**src/rtl/seg7_pkg.sv**
```systemverilog
// Shared constants, segment decoder and handshake FSM states for the scanned seven-segment driver.
package seg7_pkg;

  localparam logic [0:6] SEG_BLANK = 7'h7F;
  localparam logic [0:6] SEG_DASH  = 7'b111_1110;

  typedef enum logic [1:0] {
    IDLE,
    CONV,
    DONE
  } state_t;

  // Bit 0 of the result is segment a; literals read a..g left to right.
  function automatic logic [0:6] seg7_decode(input logic [3:0] d);
    logic [0:6] s;
    s = SEG_BLANK;
    case (d)
      4'h0: s = 7'b000_0001;
      4'h1: s = 7'b100_1111;
      4'h2: s = 7'b001_0010;
      4'h3: s = 7'b000_0110;
      4'h4: s = 7'b100_1100;
      4'h5: s = 7'b010_0100;
      4'h6: s = 7'b010_0000;
      4'h7: s = 7'b000_1111;
      4'h8: s = 7'b000_0000;
      4'h9: s = 7'b000_0100;
      4'hA: s = 7'b000_1000;
      4'hB: s = 7'b110_0000;
      4'hC: s = 7'b011_0001;
      4'hD: s = 7'b100_0010;
      4'hE: s = 7'b011_0000;
      4'hF: s = 7'b011_1000;
    endcase
    return s;
  endfunction

  function automatic longint unsigned dec_max(input int n);
    longint unsigned r;
    r = 1;
    for (int i = 0; i < n; i++) r = r * 10;
    return r - 1;
  endfunction

endpackage

```
**src/rtl/seg7_bin2bcd.sv**
```systemverilog
// Sequential double-dabble: start loads bin, then one shift per cycle for W cycles.
// Latency W cycles after start; busy high throughout, bcd valid once busy falls.
module seg7_bin2bcd #(
  parameter int W = 16
) (
  input  logic         clk,
  input  logic         reset,
  input  logic         start,
  input  logic [W-1:0] bin,
  output logic         busy,
  output logic [W-1:0] bcd
);

  localparam int CW = $clog2(W);

  logic [W-1:0]   acc_q;
  logic [W-1:0]   sh_q;
  logic [CW-1:0]  cnt_q;
  logic [W-1:0]   adj;
  logic [2*W-1:0] shifted;

  always_comb begin
    adj = acc_q;
    for (int k = 0; k < W / 4; k++) begin
      if (acc_q[4*k +: 4] >= 4'd5) adj[4*k +: 4] = acc_q[4*k +: 4] + 4'd3;
    end
    shifted = {adj, sh_q} << 1;
  end

  always_ff @(posedge clk) begin
    if (reset) begin
      acc_q <= '0;
      sh_q  <= '0;
      cnt_q <= '0;
      busy  <= 1'b0;
    end else if (start) begin
      acc_q <= '0;
      sh_q  <= bin;
      cnt_q <= '0;
      busy  <= 1'b1;
    end else if (busy) begin
      acc_q <= shifted[2*W-1:W];
      sh_q  <= shifted[W-1:0];
      cnt_q <= cnt_q + 1'b1;
      if (cnt_q == CW'(W - 1)) busy <= 1'b0;
    end
  end

  assign bcd = acc_q;

endmodule

```
**src/rtl/seg7_scan_display.sv**
```systemverilog
// Multiplexed seven-segment driver: captures a value, shows it in hex or decimal with leading-zero blanking.
// Hex digits land 1 cycle after load, decimal W+1 cycles; loads while ready=0 are dropped, not queued.
// SEG_BLINK_EN adds the blink input and a frame-based flash phase.
module seg7_scan_display #(
  parameter int NUM_DIGITS  = 4,
  parameter int REFRESH_DIV = 50000,
  parameter int BLINK_DIV   = 64
) (
  input  logic                    clk,
  input  logic                    reset,
  input  logic                    load,
  input  logic [4*NUM_DIGITS-1:0] value,
  input  logic                    mode_dec,
  input  logic                    blank_lz,
`ifdef SEG_BLINK_EN
  input  logic                    blink,
`endif
  output logic                    ready,
  output logic                    ovf,
  output logic [0:6]              seg_n,
  output logic [NUM_DIGITS-1:0]   an_n
);

  import seg7_pkg::*;

  localparam int W    = 4 * NUM_DIGITS;
  localparam int IDXW = (NUM_DIGITS > 1) ? $clog2(NUM_DIGITS) : 1;
  localparam int PSW  = $clog2(REFRESH_DIV);
  localparam int CW   = $clog2(W);
  localparam logic [W-1:0] DEC_MAX = W'(dec_max(NUM_DIGITS));

  state_t         state_q, state_d;
  logic           accept, over, start;
  logic [CW-1:0]  bit_cnt_q;
  logic [W-1:0]   cap_value_q;
  logic           cap_blank_q, hex_pend_q;
  logic           conv_busy;
  logic [W-1:0]   bcd;

  logic [0:6]     dig_seg_q [NUM_DIGITS];
  logic [0:6]     dig_seg_d [NUM_DIGITS];
  logic           dig_wr;
  logic [3:0]     nib;
  logic           higher_nz;

  logic [PSW-1:0]  psc_q;
  logic [IDXW-1:0] idx_q;
  logic            psc_tc;
  logic            seg_off;

  seg7_bin2bcd #(.W(W)) u_bin2bcd (
    .clk   (clk),
    .reset (reset),
    .start (start),
    .bin   (value),
    .busy  (conv_busy),
    .bcd   (bcd)
  );

  always_comb begin
    ready   = (state_q == IDLE);
    accept  = load && ready;
    over    = mode_dec && (value > DEC_MAX);
    start   = 1'b0;
    state_d = state_q;
    case (state_q)
      IDLE: begin
        if (accept && mode_dec) begin
          state_d = over ? DONE : CONV;
          start   = !over;
        end
      end
      CONV:    if (bit_cnt_q == CW'(W - 1)) state_d = DONE;
      DONE:    state_d = IDLE;
      default: state_d = IDLE;
    endcase
  end

  always_ff @(posedge clk) begin
    if (reset) begin
      state_q     <= IDLE;
      bit_cnt_q   <= '0;
      cap_value_q <= '0;
      cap_blank_q <= 1'b0;
      hex_pend_q  <= 1'b0;
      ovf         <= 1'b0;
    end else begin
      state_q    <= state_d;
      hex_pend_q <= accept && !mode_dec;
      if (accept) begin
        cap_value_q <= value;
        cap_blank_q <= blank_lz;
        ovf         <= over;
      end
      if (start) bit_cnt_q <= '0;
      else if (state_q == CONV && conv_busy) bit_cnt_q <= bit_cnt_q + 1'b1;
    end
  end

  // Walk from the top digit down so "any nonzero digit above" is known at each position.
  always_comb begin
    dig_wr    = hex_pend_q || (state_q == DONE);
    higher_nz = 1'b0;
    nib       = 4'd0;
    for (int i = NUM_DIGITS - 1; i >= 0; i--) begin
      nib = (state_q == DONE) ? bcd[4*i +: 4] : cap_value_q[4*i +: 4];
      if (state_q == DONE && ovf)
        dig_seg_d[i] = SEG_DASH;
      else if (cap_blank_q && i != 0 && !higher_nz && nib == 4'd0)
        dig_seg_d[i] = SEG_BLANK;
      else
        dig_seg_d[i] = seg7_decode(nib);
      higher_nz = higher_nz | (nib != 4'd0);
    end
  end

  always_ff @(posedge clk) begin
    if (reset) begin
      for (int i = 0; i < NUM_DIGITS; i++) dig_seg_q[i] <= SEG_BLANK;
    end else if (dig_wr) begin
      for (int i = 0; i < NUM_DIGITS; i++) dig_seg_q[i] <= dig_seg_d[i];
    end
  end

  assign psc_tc = (psc_q == PSW'(REFRESH_DIV - 1));

  always_ff @(posedge clk) begin
    if (reset) begin
      psc_q <= '0;
      idx_q <= '0;
    end else begin
      psc_q <= psc_tc ? '0 : psc_q + 1'b1;
      if (psc_tc) idx_q <= (idx_q == IDXW'(NUM_DIGITS - 1)) ? '0 : idx_q + 1'b1;
    end
  end

`ifdef SEG_BLINK_EN
  localparam int FCW = (BLINK_DIV > 1) ? $clog2(BLINK_DIV) : 1;

  logic [FCW-1:0] frame_cnt_q;
  logic           phase_on_q;
  logic           frame_end;

  assign frame_end = psc_tc && (idx_q == IDXW'(NUM_DIGITS - 1));

  // Phase runs free so turning blink on mid-stream keeps the same cadence.
  always_ff @(posedge clk) begin
    if (reset) begin
      frame_cnt_q <= '0;
      phase_on_q  <= 1'b1;
    end else if (frame_end) begin
      if (frame_cnt_q == FCW'(BLINK_DIV - 1)) begin
        frame_cnt_q <= '0;
        phase_on_q  <= !phase_on_q;
      end else begin
        frame_cnt_q <= frame_cnt_q + 1'b1;
      end
    end
  end

  assign seg_off = blink && !phase_on_q;
`else
  assign seg_off = 1'b0;
`endif

  always_ff @(posedge clk) begin
    if (reset) begin
      seg_n <= SEG_BLANK;
      an_n  <= '1;
    end else begin
      an_n  <= ~(NUM_DIGITS'(1) << idx_q);
      seg_n <= seg_off ? SEG_BLANK : dig_seg_q[idx_q];
    end
  end

endmodule

```
**config.mk**
```make
export PLATFORM = ihp-sg13g2
export DESIGN_NAME = seg7_scan_display
export DESIGN_NICKNAME = d
export VERILOG_FILES = /design/src/rtl/seg7_pkg.sv /design/src/rtl/seg7_bin2bcd.sv /design/src/rtl/seg7_scan_display.sv
export SDC_FILE = /design/constraint.sdc
export NUM_CORES = 1
export LEC_CHECK = 0
export ABC_AREA = 1
export BUFFER_PORTS_ARGS = -buffer_cell sg13g2_buf_2
export CORE_MARGIN = 30
export CORE_UTILIZATION = 35
export CTS_CLUSTER_SIZE = 7
export DETAILED_ROUTE_END_ITERATION = 10
export PLACE_DENSITY = 0.58
export SLEW_MARGIN = 20
export SYNTH_ARGS = -nofsm -noshare
export SYNTH_HDL_FRONTEND = slang
export SYNTH_SLANG_ARGS = --single-unit
export TNS_END_PERCENT = 1
```
**constraint.sdc**
```tcl
create_clock -name clk -period 1.95 [get_ports clk]
set_input_delay 0.39 -clock clk [delete_from_list [all_inputs] [get_ports clk]]
set_output_delay 0.39 -clock clk [all_outputs]
set_load 0.05 [all_outputs]
```
==> impl_metrics.ini, run 1 <==
[hold_path]
hp-class = primary input to flip-flop
hold_end = hex_pend_q
min-delay-start = mode_dec
hold_path_depth = 2

[worst_setup_path]
startpoint_type = flip-flop
cpMaxStageDelayCell = dfrbpq_1
r2r_cells = 12
path_class = flip-flop to flip-flop
r2r-end = dig_seg_q[1][1]
rrSetupSlack_ns = 0.25
critPathMaxStageDelay_ns = 0.22
cp_top_family = compound AO/OA/AOI/OAI gates
path_buf_inv = 3
crit_arrival_ns = 1.93
end_kind = flip-flop
path_cells = inv_4 > nand2_2 > buf_1 > nand2_1 > o21ai_1 > nand2_2 > nor2_1 > a21oi_2 > nor2_2 > inv_4 > a21o_1 > a22oi_1
timing.rr.start = state_q[0]
crit_required_ns = 2.18
cp_max_fo = 8

[clocking]
cts_sinks = 119
cts_buffers = 49
root_buffer = buf_8
cts_tree = done
postCtsHoldBufs = 0
cts_resized = 0
max-clock-path-buffers = 3
htree_levels = 5
clkTransAtPathRegs_ns = 0.02
insertion_delay_ns = 0.37
post-cts-setup-buffers = 0

[sta]
setup_viol = 0
drv_fanout = 1
hold_viol = 0
layout_min_cycle_time_ns = 1.70
hold_ws_ns = 0.168
tightest_slew_ns = 0.491
tns_ns = 0
relSlewSlack_pct = 80.4
period_share_pct = 87.2
skew_ns = 0.00688
rsz0062_at_grt = false
slew_violations = 0
clock.fmax_mhz = 588

[drt]
final_antenna_net_count = 0
firstDrtPassIters = 4
dr.first_iter.drc_count = 195
drc = 0
vias = 5394
wl_metal3_um = 9570
wl_metal2_um = 11000
routedWlPerCell_um = 20.8
wirelength_um = 20800
wl_metal4_um = 220
viasPerCell = 5.38

[yosys]
netlist_area_um2 = 11400
synth-main-ff-cell = dfrbpq_1
synth_top_area_share_pct = 51.0
synth.avg_cell_area_um2 = 14.5
synth_area_leader_cell = dfrbpq_1
yosys_warnings = 1
postSynthCellCount = 789
synth_cell_type_count = 31
synth-seq-area-share_pct = 51.0
yosys-top-cells-area = dfrbpq_1, nor2_1, inv_1
synth-seq-cells = 119

[grt]
antenna_found_initial = 0
gr-usage-all-layers_pct = 4.97
grt_first_pass_wirelength_um = 33800
grt.overflow.total = 0
first_global_vias = 5525
grt_max_degree = 17

[cells_and_area]
syn_to_final_growth_pct = 23.4
diodes = 0
drive_gt1_share_pct = 9.97
nNetsFinal = 1017

[floorplanning]
tapCellCount = 0
placementRows = 47
fp.dieH_um = 241
io-pin-count = 34
die_x_um = 241
core_area_um2 = 32000
start_util_pct = 35.7
die_area_um2 = 57900

[power_and_ir_drop]
comb_power_share_pct = 7.2
leakage_nw = 1180
power_density_nw_per_um2 = 522
pwr-share-seq_pct = 46.7
switchingPower_w = 0.00136
p_int_w = 0.00600
switching_share_pct = 18.4
vdd_drop_max_mv = 7.55
power_frac_clock_pct = 46.1

[placement]
dpl.hpwl_um = 16000
routabilityCongestion = 0.492
port-buffer-count = 33

[run]
cap_violations = 0

[status]
outcome = finished with violations
violations = fanout limit
registers in the layout, summed over array words and instances (netlist names):
name,count
an_n,4
bit_cnt_q,4
cap_blank_q,1
cap_value_q,16
dig_seg_q,28
hex_pend_q,1
idx_q,2
ovf,1
psc_q,16
seg_n,7
state_q,2
u_bin2bcd.bcd,16
u_bin2bcd.busy,1
u_bin2bcd.cnt_q,4
u_bin2bcd.sh_q,16
area by class of cell:
| type | instances | area, µm² |
|---|---|---|
| Inverter | 122 | 680 |
| Timing Repair Buffer | 78 | 628 |
| Clock inverter | 9 | 49.0 |
| Tie cell | 119 | 864 |
| Sequential cell | 119 | 5830 |
| Clock buffer | 49 | 1500 |
| Fill cell | 1988 | 17900 |
| Multi-Input combinational cell | 507 | 4540 |
power by group through the flow:
stage | Clock (W) | Combinational [W] | Sequential (W)
2_1_floorplan | 0 | 0.000377 | 0.00346
3_3_place_gp | 0 | 0.000522 | 0.00346
3_5_place_dp | 0 | 0.000521 | 0.00346
4_1_cts | 0.00343 | 0.000526 | 0.00344
5_1_grt | 0.00357 | 0.000602 | 0.00345
6_report | 0.00339 | 0.000529 | 0.00344
through the flow:
stage / total power, W / utilization [%] / setup WS, ns / instances / cell area, µm²
floorplan: 0.00384 / - / 0.405 / 907 / 12300
global placement: 0.00398 / 39.2 / 0.328 / 945 / 12500
detailed placement: 0.00398 / 39.2 / 0.285 / 945 / 12500
CTS: 0.00740 / 44.1 / 0.244 / 1003 / 14100
global route: 0.00762 / 44.1 / 0.0954 / 1003 / 14100
finish: 0.00736 / 44.1 / 0.250 / 1003 / 14100
kinds of logic after synthesis:
logic type | count (synthesis) | synth area share [%]
AND/OR/NAND/NOR | 315 | 22.7
other | 1 | 0.0636
AO/OA/AOI/OAI | 186 | 16.2
flip-flops | 119 | 51.0
XOR/XNOR | 6 | 0.763
buffers and inverters | 162 | 9.17
how the worst max path moves through the flow:
| stage | startpoint | end | slack (ns) | depth (start not counted) |
|---|---|---|---|---|
| floorplan | state_q[0] | u_bin2bcd.bcd[10] | 0.40 | 10 |
| global placement | state_q[0] | dig_seg_q[1][4] | 0.33 | 12 |
| detailed placement | state_q[0] | dig_seg_q[1][1] | 0.29 | 12 |
| CTS | state_q[0] | dig_seg_q[1][1] | 0.24 | 12 |
| global route | state_q[0] | dig_seg_q[1][1] | 0.1 | 12 |
| finish | state_q[0] | dig_seg_q[1][1] | 0.25 | 12 |
routing by layer:
metal | vias to the layer above | track usage [%] | part of all wire [%]
Metal1 | 3002 | - | -
Metal2 | 2337 | 11.9 | 53
Metal3 | 55 | 8.35 | 46
Metal4 | 0 | 0 | 1.1
Metal5 | - | 0 | 0
worst reg2reg max path, stage by stage, from the launching register on:
cell and delay [ns]:
dfrbpq_1 0.22, inv_4 0.04, nand2_2 0.07, buf_1 0.18
nand2_1 0.08, o21ai_1 0.14, nand2_2 0.10, nor2_1 0.13
a21oi_2 0.17, nor2_2 0.12, inv_4 0.05, a21o_1 0.17
a22oi_1 0.10
cell usage after synthesis (8+ instances only):
cell        n
dfrbpq_1  119
inv_1     119
nor2_1     92
nand2_1    87
a21oi_1    67
o21ai_1    54
a22oi_1    47
nor3_1     45
nor2b_1    33
buf_1      29
nand3_1    25
a21o_1      8
a221oi_1    8
buf_2       8
nand4_1     8
cell usage in the layout, fill, tap and decap left out, types with 16 or more instances in the layout:
| cell | synthesis | layout |
|---|---|---|
| buf_2 | 8 | 34 |
| a21oi_1 | 67 | 67 |
| nor3_1 | 45 | 45 |
| dfrbpq_1 | 119 | 119 |
| buf_8 | 1 | 33 |
| a22oi_1 | 47 | 47 |
| nand2_1 | 87 | 87 |
| o21ai_1 | 54 | 54 |
| buf_16 | 1 | 16 |
| nor2_1 | 92 | 92 |
| buf_1 | 29 | 44 |
| inv_1 | 119 | 128 |
| tiehi | 1 | 119 |
| nor2b_1 | 33 | 33 |
| nand3_1 | 25 | 25 |
Note: power is estimated with default switching activity, not from simulation.
==> run 2, diff against run 1 <==
--- a/config.mk
+++ b/config.mk
@@ -6,14 +6,15 @@
 export NUM_CORES = 1
 export LEC_CHECK = 0
 export ABC_AREA = 1
-export BUFFER_PORTS_ARGS = -buffer_cell sg13g2_buf_2
 export CORE_MARGIN = 30
 export CORE_UTILIZATION = 35
 export CTS_CLUSTER_SIZE = 7
 export DETAILED_ROUTE_END_ITERATION = 10
-export PLACE_DENSITY = 0.58
+export DONT_BUFFER_PORTS = 1
+export PLACE_DENSITY = 0.56
 export SLEW_MARGIN = 20
 export SYNTH_ARGS = -nofsm -noshare
 export SYNTH_HDL_FRONTEND = slang
+export SYNTH_HIERARCHICAL = 1
 export SYNTH_SLANG_ARGS = --single-unit
 export TNS_END_PERCENT = 1
==> impl_metrics.ini, run 2 <==
[cells_and_area]
regMostFlops = dig_seg_q
layout_commonest_cell = inv_1
finalNonFillerCells = 985
largest_register_ffs = 28
diodes = 0
drive_gt1_share_pct = 8.63
nNetsFinal = 999
utilization_pct = 43.2
final_cell_mix = inv_1, nor2_1, dfrbpq_1, tiehi, nand2_1
syn_to_final_growth_pct = 20.5

[sta]
period_share_pct = 84.6
setup_viol = 0
drv_fanout = 1
rsz0062_at_grt = false
relSlewSlack_pct = 80.6
clock.fmax_mhz = 606
tightest_slew_ns = 0.486
slew_violations = 0
hold_viol = 0
tns_ns = 0
skew_ns = 0.00656
hold_ws_ns = 0.0837
layout_min_cycle_time_ns = 1.65

[yosys]
synth_area_leader_cell = dfrbpq_1
synth_compound_area_share_pct = 17.8
synth_comb_area_leader = simple AND/OR/NAND/NOR gates
yosys-top-cells-area = dfrbpq_1, nor2_1, o21ai_1
synth_cell_type_count = 32
synthMuxAreaShare_pct = 0
synth_commonest_cells = dfrbpq_1, nor2_1, inv_1
synth-main-ff-cell = dfrbpq_1
synth-seq-cells = 119
netlist_area_um2 = 11500
synth-seq-area-share_pct = 50.5
postSynthCellCount = 797
synth_xor_area_share_pct = 0.378
yosys.area_share.simple_pct = 22.0
synth.avg_cell_area_um2 = 14.5
yosys_warnings = 4
synth_top_area_share_pct = 50.5

[placement]
routabilityCongestion = 0.500
dpl.hpwl_um = 16300
port-buffer-count = 0
place_inst = 927

[clocking]
htree_levels = 5
post-cts-setup-buffers = 0
clkTransAtPathRegs_ns = 0.02
cts_resized = 0
root_buffer = buf_8
cts_buffers = 49
cts_sinks = 119
insertion_delay_ns = 0.37
postCtsHoldBufs = 0
max-clock-path-buffers = 3
cts_tree = done

[floorplanning]
start_util_pct = 35.9
fp.dieH_um = 242
core_area_um2 = 32100
tapCellCount = 0
die_area_um2 = 58300
placementRows = 47
die_x_um = 242
io-pin-count = 34

[drt]
wirelength_um = 21200
dr.first_iter.drc_count = 185
drc = 0
vias = 5335
viasPerCell = 5.42
final_antenna_net_count = 0
routedWlPerCell_um = 21.5
firstDrtPassIters = 4

[grt]
grt.overflow.total = 0
grt_first_pass_wirelength_um = 33600
gr-usage-all-layers_pct = 4.96
antenna_found_initial = 0
grt_max_degree = 17
first_global_vias = 5528

[worst_setup_path]
r2r_cells = 13
crit_required_ns = 2.17
startpoint_type = flip-flop
cp_max_fo = 8
path_class = flip-flop to flip-flop
end_kind = flip-flop
crit_arrival_ns = 1.87

[status]
violations = fanout limit
outcome = finished with violations

[power_and_ir_drop]
leakage_nw = 1210
vdd_drop_max_mv = 22.2
power_density_nw_per_um2 = 529
total_power_w = 0.00735

[run]
cap_violations = 0

[hold_path]
hp-class = primary input to flip-flop
hold_path_depth = 1
[run 2: cell count changes in the layout (fill, tap and decap cells not counted), sizes merged, moves of 6 or more]
cell,change
a21oi,+9
a22oi,-6
buf,-33
nand3,-9
nor2,+31
nor2b,-26
nor3,+15
o21ai,+22
[run 2: stage by stage]
step | instance area (µm²) | setup WS, ns
finish | 13900 | 0.300
global route | 13900 | 0.106
CTS | 13900 | 0.293
detailed placement | 12400 | 0.155
global placement | 12400 | 0.226
floorplan | 12400 | 0.394
[run 2: final cells by class]
class / instances / area [µm²]
sequential: 119 / 5830
multi-input combinational: 522 / 4640
clock buffer: 49 / 1500
fill: 1989 / 18200
clock inverter: 9 / 49.0
tie: 119 / 864
inverter: 122 / 679
timing repair buffer: 45 / 343
[run 2: worst paths after layout]
check / from / to / slack (ns)
min: mode_dec / hex_pend_q / 0.08
max: state_q[0] / dig_seg_q[1][1] / 0.30
min reg2reg: psc_q[0] / psc_q[0] / 0.29
max reg2reg: state_q[0] / dig_seg_q[1][1] / 0.30
[run 2: layer usage]
layer	GRT usage [%]	wire, µm	part of all wire [%]
Metal4	0	226	1.1
Metal3	8.48	9850	46
Metal5	0	0	0
Metal2	11.6	11100	52
[run 2: kinds of logic after synthesis]
group / Yosys count
xor gates and xnor gates: 3
and+or+nand+nor: 313
buffers and inverters: 154
AOI/OAI and AO/OA: 206
DFF: 119
other: 2
[run 2: critical path: stages (launching register included)]
cell	delay, ns
dfrbpq_1	0.20
inv_4	0.04
nand2_2	0.07
buf_1	0.15
buf_8	0.11
buf_1	0.13
nor2_1	0.07
a21oi_2	0.13
nor2_1	0.08
and2_1	0.08
nand2_1	0.03
inv_1	0.04
o21ai_1	0.25
a22oi_1	0.11
[run 2: power breakdown]
part           internal [W]  switching [W]
logic              0.000149       0.000323
clock network       0.00244       0.000964
registers           0.00341      0.0000663
==> run 3, diff against run 2 <==
--- a/config.mk
+++ b/config.mk
@@ -5,13 +5,13 @@
 export SDC_FILE = /design/constraint.sdc
 export NUM_CORES = 1
 export LEC_CHECK = 0
-export ABC_AREA = 1
+export ABC_AREA = 0
 export CORE_MARGIN = 30
 export CORE_UTILIZATION = 35
 export CTS_CLUSTER_SIZE = 7
 export DETAILED_ROUTE_END_ITERATION = 10
 export DONT_BUFFER_PORTS = 1
-export PLACE_DENSITY = 0.56
+export PLACE_DENSITY = 0.58
 export SLEW_MARGIN = 20
 export SYNTH_ARGS = -nofsm -noshare
 export SYNTH_HDL_FRONTEND = slang
==> constraint.sdc (replaced) <==
create_clock -name clk -period 1.36 [get_ports clk]
set_input_delay 0.272 -clock clk [delete_from_list [all_inputs] [get_ports clk]]
set_output_delay 0.272 -clock clk [all_outputs]
set_load 0.05 [all_outputs]
==> impl_metrics.ini, run 3 <==
[worst_setup_path]
crit_arrival_ns = 1.55
path_cells = nor2b_2 > buf_8 > buf_2 > mux2_1 > mux2_1 > mux2_1 > a21oi_1 > a21oi_1
critPathMaxStageDelay_ns = 0.19
cpMaxStageDelayCell = dfrbpq_1
end_kind = flip-flop
critPathMostFrequentCell = mux2_1
r2r_cells = 8
cp_max_fo = 8
startpoint_type = flip-flop
path_class = flip-flop to flip-flop
crit_required_ns = 1.60

[drt]
dr.first_iter.drc_count = 208
wl_metal2_um = 12900
wl_metal3_um = 11100
routedWlPerCell_um = 22.8
vias = 5825
drc = 0
viasPerCell = 5.48
wl_metal4_um = 183
firstDrtPassIters = 4
wirelength_um = 24300
final_antenna_net_count = 0

[power_and_ir_drop]
leakage_nw = 1350
vdd_drop_max_mv = 15.2
power_density_nw_per_um2 = 655
total_power_w = 0.0104

[cells_and_area]
syn_to_final_growth_pct = 23.9
seqCellArea_um2 = 5830
drive_gt1_share_pct = 9.13
fill_cells = 2196
nNetsFinal = 1077
utilization_pct = 44.1
final_area_um2 = 15900
final_cell_mix = dfrbpq_1, tiehi, nand2_1
largest_register_ffs = 28
regMostFlops = dig_seg_q
diodes = 0
multiInputGateArea_um2 = 6060

[grt]
top_usage_layer = Metal2
grt_first_pass_wirelength_um = 38300
first_global_vias = 6044
metal3_usage_pct = 8.78
grt_max_degree = 28
gr-usage-all-layers_pct = 5.18
antenna_found_initial = 0
grt.overflow.total = 0
grt_use_metal4_pct = 0
metal2_usage_pct = 12.3

[run]
cap_violations = 0

[yosys]
synth_comb_area_leader = simple AND/OR/NAND/NOR gates
synthMuxAreaShare_pct = 8.92
synth_xor_area_share_pct = 4.41
yosys_warnings = 4
synth_compound_area_share_pct = 12.9
synth-seq-area-share_pct = 45.4
synth_cell_type_count = 38
synth-seq-cells = 119
synth_most_common_cell = dfrbpq_1
synth-main-ff-cell = dfrbpq_1
postSynthCellCount = 809
synth_commonest_cells = dfrbpq_1, nand2_1, a21oi_1
yosys.area_share.simple_pct = 20.8
netlist_area_um2 = 12800
yosys-top-cells-area = dfrbpq_1, a21oi_1, mux2_1
synth_top_area_share_pct = 45.4
synth_area_leader_cell = dfrbpq_1
synth.avg_cell_area_um2 = 15.9

[floorplanning]
tapCellCount = 0
die_area_um2 = 63200
placementRows = 50
io-pin-count = 34
core_area_um2 = 36100
die_x_um = 251
start_util_pct = 35.5
fp.dieH_um = 251

[sta]
tns_ns = 0
relSlewSlack_pct = 86.3
drv_fanout = 1
layout_min_cycle_time_ns = 1.31
skew_ns = 0.00746
hold_viol = 0
setup_viol = 0
rsz0062_at_grt = true
period_share_pct = 96.2
slew_violations = 0
clock.fmax_mhz = 764
hold_ws_ns = 0.0163
tightest_slew_ns = 0.344

[placement]
dpl.hpwl_um = 17700
port-buffer-count = 0
dpl_cell_area_um2 = 14000
routabilityCongestion = 0.491

[clocking]
htree_levels = 5
cts_buffers = 49
root_buffer = buf_8
insertion_delay_ns = 0.37
cts_tree = done
clkTransAtPathRegs_ns = 0.02
cts_sinks = 119
max-clock-path-buffers = 3

[status]
outcome = finished with violations
violations = fanout limit

[hold_path]
hp-class = primary input to flip-flop
hold_path_depth = 1
## run 3: changes by cell type in the layout (fill, tap and decap cells not counted), sizes merged, moves of 14 or more
cell,before,now
and2,3,17
or2,0,19
nor2,126,74
nand2,88,109
inv,131,53
nand2b,4,21
nor3,63,18
buf,94,174
xor2,1,25
mux2,0,48
o21ai,76,41
## run 3: power by group
part	total, W	internal, W	switching (W)
logic	0.000652	0.000296	0.000356
clock network	0.00488	0.00350	0.00138
registers	0.00488	0.00479	0.0000903
## run 3: final cells by class
| class | count | share of cell area (%) |
|---|---|---|
| clock inverter | 9 | 0.308 |
| inverter | 44 | 1.53 |
| clock buffer | 49 | 9.46 |
| sequential | 119 | 36.6 |
| timing repair buffer | 138 | 8.53 |
| multi-input combinational | 585 | 38.1 |
| tie | 119 | 5.43 |
## run 3: final timing paths
kind | startpoint | to | slack [ns]
worst min register to register | dig_seg_q[0][5] | dig_seg_q[0][5] | 0.29
worst min-delay path | reset | dig_seg_q[1][0] | 0.02
worst max register to register | state_q[1] | dig_seg_q[3][3] | 0.05
worst max-delay path | state_q[1] | dig_seg_q[3][3] | 0.05
## run 3: what timing repair did
item                                   in CTS  in global routing
setup buffers                               0                  4
hold buffers                                8                  5
endpoints found under the hold margin      19                  6
gates resized for setup                     0                  7
setup endpoints to repair                   0                 28
## run 3: metal layers
| metal | vias up | part of all wire (%) |
|---|---|---|
| Metal3 | 48 | 46 |
| Metal4 | 0 | 0.75 |
| Metal2 | 2563 | 53 |
| Metal1 | 3214 | - |
| Metal5 | - | 0 |
## run 3: worst max-delay path, delay by kind of cell (launching register included)
family	cells	cell delay, ns
AO/OA/AOI/OAI	2	0.16
multiplexers	3	0.46
flip-flops	1	0.19
buffers and inverters	2	0.21
AND/OR/NAND/NOR	1	0.17
## run 3: stage by stage
step	instances	worst slack [ns]
6_report	1063	0.0518
5_1_grt	1063	-0.0375
4_1_cts	1049	0.0233
3_5_place_dp	983	-0.0492
3_3_place_gp	983	-0.0239
2_1_floorplan	926	0.0367
## run 3: cells by family after synthesis
logic type / Yosys count
AOI/OAI and AO/OA: 171
buffers and inverters: 103
muxes: 55
other: 2
DFF: 119
and+or+nand+nor: 320
xor gates and xnor gates: 39
